## config.mk

```make
export PLATFORM = asap7
export DESIGN_NAME = my_top_level
export DESIGN_NICKNAME = d
export VERILOG_FILES = /design/src/rtl/my_top_level_pkg.sv /design/src/rtl/my_top_level_adder_comb.sv /design/src/rtl/my_top_level.sv
export SDC_FILE = /design/constraint.sdc
export NUM_CORES = 1
export LEC_CHECK = 0
export ABC_AREA = 1
export BUFFER_PORTS_ARGS = -buffer_cell BUFx2_ASAP7_75t_R
export CORE_UTILIZATION = 51
export CORNER = TC
export CTS_CLUSTER_SIZE = 30
export DETAILED_ROUTE_END_ITERATION = 7
export HOLD_SLACK_MARGIN = 2.0
export PLACE_DENSITY = 0.86
export SLEW_MARGIN = 20
export SYNTH_ARGS = -nofsm -noshare
export SYNTH_HDL_FRONTEND = slang
export SYNTH_SLANG_ARGS = --single-unit
```

## constraint.sdc

```tcl
# times in ps, capacitances in fF
create_clock -name clk -period 235 [get_ports clk]
set_input_delay 11.75 -clock clk [delete_from_list [all_inputs] [get_ports clk]]
set_output_delay 11.75 -clock clk [all_outputs]
set_load 5 [all_outputs]
```

## src/rtl/my_top_level_pkg.sv

```systemverilog
// Shared types and constants for the registered adder slice.
package my_top_level_pkg;

  localparam int unsigned WIDTH_DEFAULT = 8;

  typedef logic [WIDTH_DEFAULT-1:0] operand_t;

  localparam operand_t RESULT_RST = '0;

endpackage

```

## src/rtl/my_top_level_adder_comb.sv

```systemverilog
// Purely combinational unsigned adder exposing both the WIDTH-bit sum and the carry-out.
module adder_comb #(
  parameter int unsigned WIDTH = 8
) (
  input  logic [WIDTH-1:0] a,
  input  logic [WIDTH-1:0] b,
  output logic [WIDTH-1:0] sum_c,
  output logic             carry_c
);

  // Widen both operands before adding so the carry is captured explicitly.
  assign {carry_c, sum_c} = (WIDTH+1)'(a) + (WIDTH+1)'(b);

endmodule

```

## src/rtl/my_top_level.sv

```systemverilog
// Registered modulo-2^WIDTH adder: samples io_A/io_B every edge, one-cycle latency,
// synchronous active-low reset clears the result.
module my_top_level
  import my_top_level_pkg::*;
#(
  parameter int unsigned WIDTH = WIDTH_DEFAULT
) (
  input  logic             clk,
  input  logic             reset,
  input  logic [WIDTH-1:0] io_A,
  input  logic [WIDTH-1:0] io_B,
  output logic [WIDTH-1:0] io_X
);

  logic [WIDTH-1:0] sum_c;
  logic             carry_c;
  logic [WIDTH-1:0] result_q;

  adder_comb #(
    .WIDTH (WIDTH)
  ) u_adder (
    .a       (io_A),
    .b       (io_B),
    .sum_c   (sum_c),
    .carry_c (carry_c)
  );

  // Result register; reset overrides the sum on the same edge.
  always_ff @(posedge clk) begin
    if (!reset) begin
      result_q <= WIDTH'(RESULT_RST);
    end else begin
      result_q <= sum_c;
    end
  end

  assign io_X = result_q;

  // Carry is deliberately dropped from the datapath; it only backs the width check below.
  a_full_sum : assert property (@(posedge clk)
    {carry_c, sum_c} == ((WIDTH+1)'(io_A) + (WIDTH+1)'(io_B)));

  a_sum_after_run : assert property (@(posedge clk)
    $past(reset) |-> (io_X == WIDTH'($past(io_A) + $past(io_B))));

  a_zero_after_rst : assert property (@(posedge clk)
    !$past(reset) |-> (io_X == '0));

endmodule

```

======== Word-level counts from Yosys, hierarchy flattened ========
Cells that the tools add are included.
word-level totals
  register bits after elaboration ......... 8
  bits in latches ......................... 0
  bits in writable memories ............... 0
  memory bits (read-only) ................. 0
  input port bits ......................... 18
  output and inout port bits .............. 8
  logic and storage cells ................. 2
  memories ................................ 0
operators by class
  add/subtract/negate cells ............... 1
  multipliers ............................. 0
  divide/modulo/power cells ............... 0
  $lt $le $gt $ge ......................... 0
  equality and inequality tests ........... 0
  shift operators ......................... 0
  mux-type cells .......................... 0
  bitwise logic cells ..................... 0
  reduce and logical (&&, ||, !) cells .... 0
operators with widths
  cell         number
  $add 8x8->8  1

======== Longest topological paths before layout ========
Gate-level depths: netlist of the first run.
  word-level depth ........................ 1
  gate-level depth with buffers ........... 7
  mapped depth without buffers ............ 7

======== Modules after synthesis ========
Synthesis of the first run repeated with hierarchy kept, for this count alone.
unflattened totals
  cells, all modules ...................... 96
  area, all modules ....................... 10.687 µm²
modules (own cells, without submodules)
  module        times used  cells an instance  area each (µm²)  sequential area each (µm²)
  adder_comb    1           72                 7.305            0.000
  my_top_level  1           24                 3.383            2.333

======== Least setup slack after synthesis of the first run ========
Ideal clock, no wire load.
  path kind ............................... input -> register
  from .................................... input port io_A[0]
  to ...................................... register result_q[4], in the netlist io_X[4]
  setup time .............................. 20.5 ps
  arrival time ............................ 159.0 ps
  data required time ...................... 214.5 ps
  setup slack ............................. 55.5 ps
  stages .................................. 7
  path buffers ............................ 0
  cell sequence ........................... NAND2x2 -> INVx2 -> FAx1 -> NOR2x2 -> AO21x1 -> XOR2x2 -> NOR2x2
on the way
  cells in the longest elaborated chain, start to end .. 1
ends and longest elaborated chain
  item                  line                           RTL
  from (decl)           my_top_level.sv:10             input logic [WIDTH-1:0] io_A,
  $add 8x8->8           my_top_level_adder_comb.sv:12  assign {carry_c, sum_c} = (WIDTH+1)'(a) + (WIDTH+1)'(b);
  to (signal assigned)  my_top_level.sv:31             result_q <= WIDTH'(RESULT_RST);
  to (signal assigned)  my_top_level.sv:33             result_q <= sum_c;
  to (decl)             my_top_level.sv:17             logic [WIDTH-1:0] result_q;
No other way between the ends.
A chain may end at the register's enable or synchronous reset.

======== Final worst setup path of the first run ========
Ends and elaborated chain as after synthesis.

==> flow_summary.json, run 1 <==
{
  "drive_gt1_frac": 0.410,
  "grt_pass1_vias": 828,
  "core_sq_um": 19.8,
  "die_w_um": 6.67,
  "rsz0062_at_grt": "no",
  "outcome": "complete, no violations",
  "worstPathCellList": "BUFx2 -> NAND2x2 -> INVx2 -> FAx1 -> NOR2x2 -> AO21x1 -> XOR2x2 -> NOR2x2",
  "via_per_inst": 5.11,
  "tns_ps": 0,
  "cap_violations": 0,
  "ys_warn_count": 1,
  "ys_seq_elements": 8,
  "ir_drop_uv": 3530,
  "cts_tree": "done",
  "hold_ws_ps": 7.78,
  "layout_setup_ws_ps": 69.1,
  "synthCells": 93,
  "synth.largest_area_cell": "DFFHQNx1",
  "cts_buffers": 3,
  "drc": 0,
  "cp-start-kind": "input port",
  "path_delay_family": "simple AND/OR/NAND/NOR gates",
  "n_fill_cell": 120,
  "cts_resized": 0,
  "dieArea_sq_um": 44.4,
  "place_area_sq_um": 13.9,
  "path_buf_inv": 2,
  "grt_max_degree": 6,
  "area_growth_pct": 27.4,
  "slew_headroom": 0.791,
  "slew_viol_final": 0,
  "critical_path_class": "in -> reg",
  "worst_pin_slew_ps": 66.8,
  "grt_use_total": 0.0557,
  "p_leak_nw": 9.97,
  "netlist.area_leader.share": 0.210,
  "gpl.final_weighted_congestion": 0.462,
  "worstHoldPathType": "in -> reg",
  "finalCritPeriodShare": 0.706,
  "cts.clk_slew.worst_paths_ps": 14,
  "synth_cell_types": 19,
  "total_power_w": 0.000139,
  "dr.pass1.iters": 2,
  "antenna_cells": 0,
  "final_nets": 143,
  "root_buffer": "BUFx2",
  "final_area_sq_um": 14.2,
  "start_util": 0.560,
  "synthTopCellsByArea": "DFFHQNx1 21%, AOI21x1 9.4%, NAND2x1 8.7%",
  "dpl_worst_slack_ps": 25.7,
  "die_h_um": 6.67,
  "wl_per_cell_um": 1.12,
  "cts_setup_buffers": 0,
  "grt-ovfl-total": 0,
  "syn-cell-area_sq_um": 11.1,
  "ant_nets": 0,
  "path_common_cell": "NOR2x2",
  "setup_violations": 0,
  "critical_path.slowest_cell": "XOR2x2",
  "cellPowerDensity_nw_per_um2": 9810,
  "io_buffers": 25,
  "cts_buffer_depth": 2,
  "finalCriticalPeriod_ps": 166,
  "yosysSeqAreaShare": 0.210,
  "htreeDepth": 1,
  "finalHoldViolCount": 0,
  "drtIter0Drc": 9,
  "critPathRequiredTime_ps": 264,
  "largest_reg_flops": 8,
  "endpoint_kind": "flop",
  "avgSynthCellArea_sq_um": 0.119,
  "cpPeakStageDelay_ps": 36,
  "worst-path-max-fanout": 3,
  "crit_arrival_ps": 195,
  "rows": 16,
  "vias": 787,
  "synth_fp_nets": 112,
  "hpwl_um": 165,
  "fmax_mhz": 6030,
  "cts.sinks": 8,
  "drt-total-wl_um": 173,
  "ioPinCount": 26,
  "grt_first_pass_wirelength_um": 311
}
cell usage in the layout (no fill, tap or decap):
cell       n
AND2x2     2
AND2x4     1
AND3x1     1
AO21x1     1
AOI21x1    9
AOI22x1    1
BUFx2     29
DFFHQNx1   8
FAx1       1
INVx1     15
INVx2      3
NAND2x1   11
NAND2x2    1
NAND3x1    3
NOR2x1    10
NOR2x2     4
OA21x2     4
OAI21x1    8
XNOR2x1    4
XOR2x2     6
area by class of cell:
class                           instances  area, sq um  area share
Sequential cell                         8         2.33       0.165
Clock buffer                            3        0.219      0.0154
Multi-Input combinational cell         67         7.95       0.561
Tap cell                               32        0.933      0.0659
Inverter                               18        0.831      0.0587
Timing Repair Buffer                   26         1.90       0.134
stage by stage:
stage          utilization  instances
2_1_floorplan            -         93
3_3_place_gp         0.699        150
3_5_place_dp         0.699        150
4_1_cts              0.714        154
6_report             0.714        154
5_1_grt              0.714        154
power breakdown:
part,internal (W),leakage [nW],total (W),switching [W]
combinational,0.0000269,7.94,0.0000665,0.0000396
clock,0.0000130,0.205,0.0000251,0.0000121
sequential,0.0000461,1.82,0.0000472,0.00000114
total,0.0000860,9.97,0.000139,0.0000529
cell usage after synthesis, drive strengths merged:
master,number
XOR2,6
OAI21,8
AND3,1
NOR2,14
NAND2,12
XNOR2,4
NAND3,3
OA21,4
FA,1
AND2,3
AOI21,9
AOI22,1
INV,18
DFFHQN,8
AO21,1
worst paths after layout:
| kind | start | to | slack (ps) | cells past startpoint |
|---|---|---|---|---|
| max | io_A[0] | io_X[4]$_SDFF_PN0_ | 69 | 8 |
| min | io_B[0] | io_X[0]$_SDFF_PN0_ | 8 | 3 |
per-layer routing:
layer  GRT usage  vias up  wire (um)
M1             -      340          -
M4        0.0262       15         18
M5        0.0378        0         12
M7             0        -          0
M3         0.111       35         83
M2        0.0994      397         57
M6             0        0          0
kinds of logic after synthesis:
group,Yosys count,synth area share
buffers and inverters,18,0.0748
flip-flops,8,0.210
AND/OR/NAND/NOR,33,0.311
adder cells (fa/ha/maj),1,0.0184
XOR/XNOR,10,0.150
AO/OA/AOI/OAI,23,0.236
what timing repair did:
| action | 4_1_cts | 5_1_grt |
|---|---|---|
| hold buffers | 1 | 0 |
| setup endpoints to repair | 0 | 0 |
| endpoints found under the hold margin | 1 | 0 |
Power figures use the tool's default switching activity.
==> run 2: changes to the inputs <==
--- a/config.mk
+++ b/config.mk
@@ -7,12 +7,12 @@
 export LEC_CHECK = 0
 export ABC_AREA = 1
 export BUFFER_PORTS_ARGS = -buffer_cell BUFx2_ASAP7_75t_R
-export CORE_UTILIZATION = 51
+export CORE_UTILIZATION = 46
 export CORNER = TC
 export CTS_CLUSTER_SIZE = 30
 export DETAILED_ROUTE_END_ITERATION = 7
 export HOLD_SLACK_MARGIN = 2.0
-export PLACE_DENSITY = 0.86
+export PLACE_DENSITY = 0.83
 export SLEW_MARGIN = 20
 export SYNTH_ARGS = -nofsm -noshare
 export SYNTH_HDL_FRONTEND = slang
==> constraint.sdc (replaced) <==
# times in ps, capacitances in fF
create_clock -name clk -period 150 [get_ports clk]
set_input_delay 7.5 -clock clk [delete_from_list [all_inputs] [get_ports clk]]
set_output_delay 7.5 -clock clk [all_outputs]
set_load 5 [all_outputs]
==> flow_summary.json, run 2 (synthesized netlist as in run 1, its figures left out) <==
{
  "outcome": "finished, violations left",
  "violations": "negative setup slack",
  "dieArea_sq_um": 47.8,
  "final_area_sq_um": 16.1,
  "drive_gt1_frac": 0.482,
  "core_sq_um": 22.3,
  "ir_drop_uv": 7020,
  "critPathRequiredTime_ps": 179,
  "antenna_cells": 0,
  "cts.sinks": 8,
  "p_seq_frac": 0.314,
  "root_buffer": "BUFx2",
  "wl_per_cell_um": 1.13,
  "switching_share": 0.368,
  "comb_power_share": 0.518,
  "place_inst": 168,
  "drc": 0,
  "final_common_cell": "BUFx2",
  "final_cell_mix": "27 x BUFx2, 16 x BUFx3, 15 x INVx1",
  "grt_first_pass_wirelength_um": 341,
  "cts_tree": "done",
  "instances_no_fill": 173,
  "grt_max_degree": 6,
  "worstHoldPathType": "in -> reg",
  "switchingPower_w": 0.0000867,
  "ant_nets": 0,
  "p_leak_nw": 12.6,
  "critical_path_class": "in -> reg",
  "gpl.final_weighted_congestion": 0.457,
  "start_util": 0.498,
  "slew_headroom": 0.785,
  "grt_pass1_vias": 869,
  "htreeDepth": 1,
  "dr.pass1.iters": 2,
  "multiInputGateArea_sq_um": 7.95,
  "setup.worst_path.start": "io_A[0]",
  "via_per_inst": 5.09,
  "vias": 881,
  "final_nets": 160,
  "slew_viol_final": 0,
  "clockPowerShare": 0.168,
  "dpl_worst_slack_ps": -49.3,
  "grt-ovfl-total": 0,
  "crit_arrival_ps": 179,
  "hpwl_um": 168,
  "die_h_um": 6.91,
  "finalCritPeriodShare": 1.00,
  "io_buffers": 25,
  "ioPinCount": 26,
  "total_power_w": 0.000235,
  "endpoint_kind": "flop",
  "cellPowerDensity_nw_per_um2": 14600,
  "grt_use_total": 0.0535,
  "cap_violations": 0,
  "fmax_mhz": 6650,
  "layout_setup_ws_ps": -0.401,
  "drt-total-wl_um": 195,
  "largest_reg_flops": 8,
  "finalCriticalPeriod_ps": 150,
  "finalHoldViolCount": 0,
  "cts_buffers": 3,
  "rsz0062_at_grt": "yes",
  "die_w_um": 6.91,
  "area_growth_pct": 45.3,
  "setup_violations": 1,
  "n_fill_cell": 106,
  "place_area_sq_um": 15.4,
  "p_int_w": 0.000149,
  "hold_ws_ps": 10.1,
  "rows": 17,
  "worst-path-max-fanout": 3,
  "register_area_sq_um": 2.33,
  "drtIter0Drc": 9,
  "cp-endpoint": "io_X[4]$_SDFF_PN0_",
  "cts_buffer_depth": 2,
  "cts.clk_slew.worst_paths_ps": 14,
  "worst_pin_slew_ps": 68.8,
  "cp-start-kind": "input port"
}
-- run 2: power groups by stage --
stage	clock network (W)	registers (W)	logic, W
floorplan	0	0.0000755	0.0000770
global placement	0	0.0000756	0.000116
detailed placement	0	0.0000756	0.000118
CTS	0.0000394	0.0000739	0.000121
global route	0.0000415	0.0000740	0.000128
finish	0.0000396	0.0000739	0.000122
-- run 2: layer usage --
layer / up-vias / wire (um) / GRT usage
M1: 374 / - / -
M2: 446 / 66 / 0.108
M3: 46 / 100 / 0.109
M4: 15 / 15 / 0.0111
M5: 0 / 12 / 0.0324
M6: 0 / 0 / 0
M7: - / 0 / 0
-- run 2: what timing repair did --
item	CTS	global route
pin swaps	5	5
resized for setup	7	1
hold buffers	1	0
hold endpoints to repair	1	0
setup endpoints to repair	1	1
setup buffers	0	1
-- run 2: worst max-delay path, stage by stage --
cell and delay [ps]:
BUFx12f 14, NAND2x2 12, INVx2 11, FAx1 38, NOR2x2 22, AO21x1 26
XOR2x2 37, NOR2x2 10
-- run 2: how the worst min path moves through the flow --
stage             from                 end  slack [ps]  cells after the start
2_1_floorplan    reset  io_X[5]$_SDFF_PN0_           9                      2
3_3_place_gp     reset  io_X[5]$_SDFF_PN0_          36                      3
3_5_place_dp     reset  io_X[5]$_SDFF_PN0_          37                      3
4_1_cts        io_B[0]  io_X[0]$_SDFF_PN0_          10                      3
5_1_grt        io_B[0]  io_X[0]$_SDFF_PN0_          10                      3
6_report       io_A[1]  io_X[1]$_SDFF_PN0_          10                      3
-- run 2: area by class of cell --
class / instances / share of cell area
clock buffers: 3 / 0.0136
multi-input cells: 67 / 0.492
repair buffers: 43 / 0.237
flip-flops and latches: 8 / 0.145
well taps: 34 / 0.0614
inverters: 18 / 0.0515
-- run 2: metrics by stage --
| stage | util | setup TNS [ps] |
|---|---|---|
| after detailed placement | 0.690 | -176 |
| after CTS | 0.714 | -0.167 |
| after global placement | 0.690 | -157 |
| after floorplan | - | -33.7 |
| final | 0.724 | -0.401 |
| after global routing | 0.724 | -6.73 |
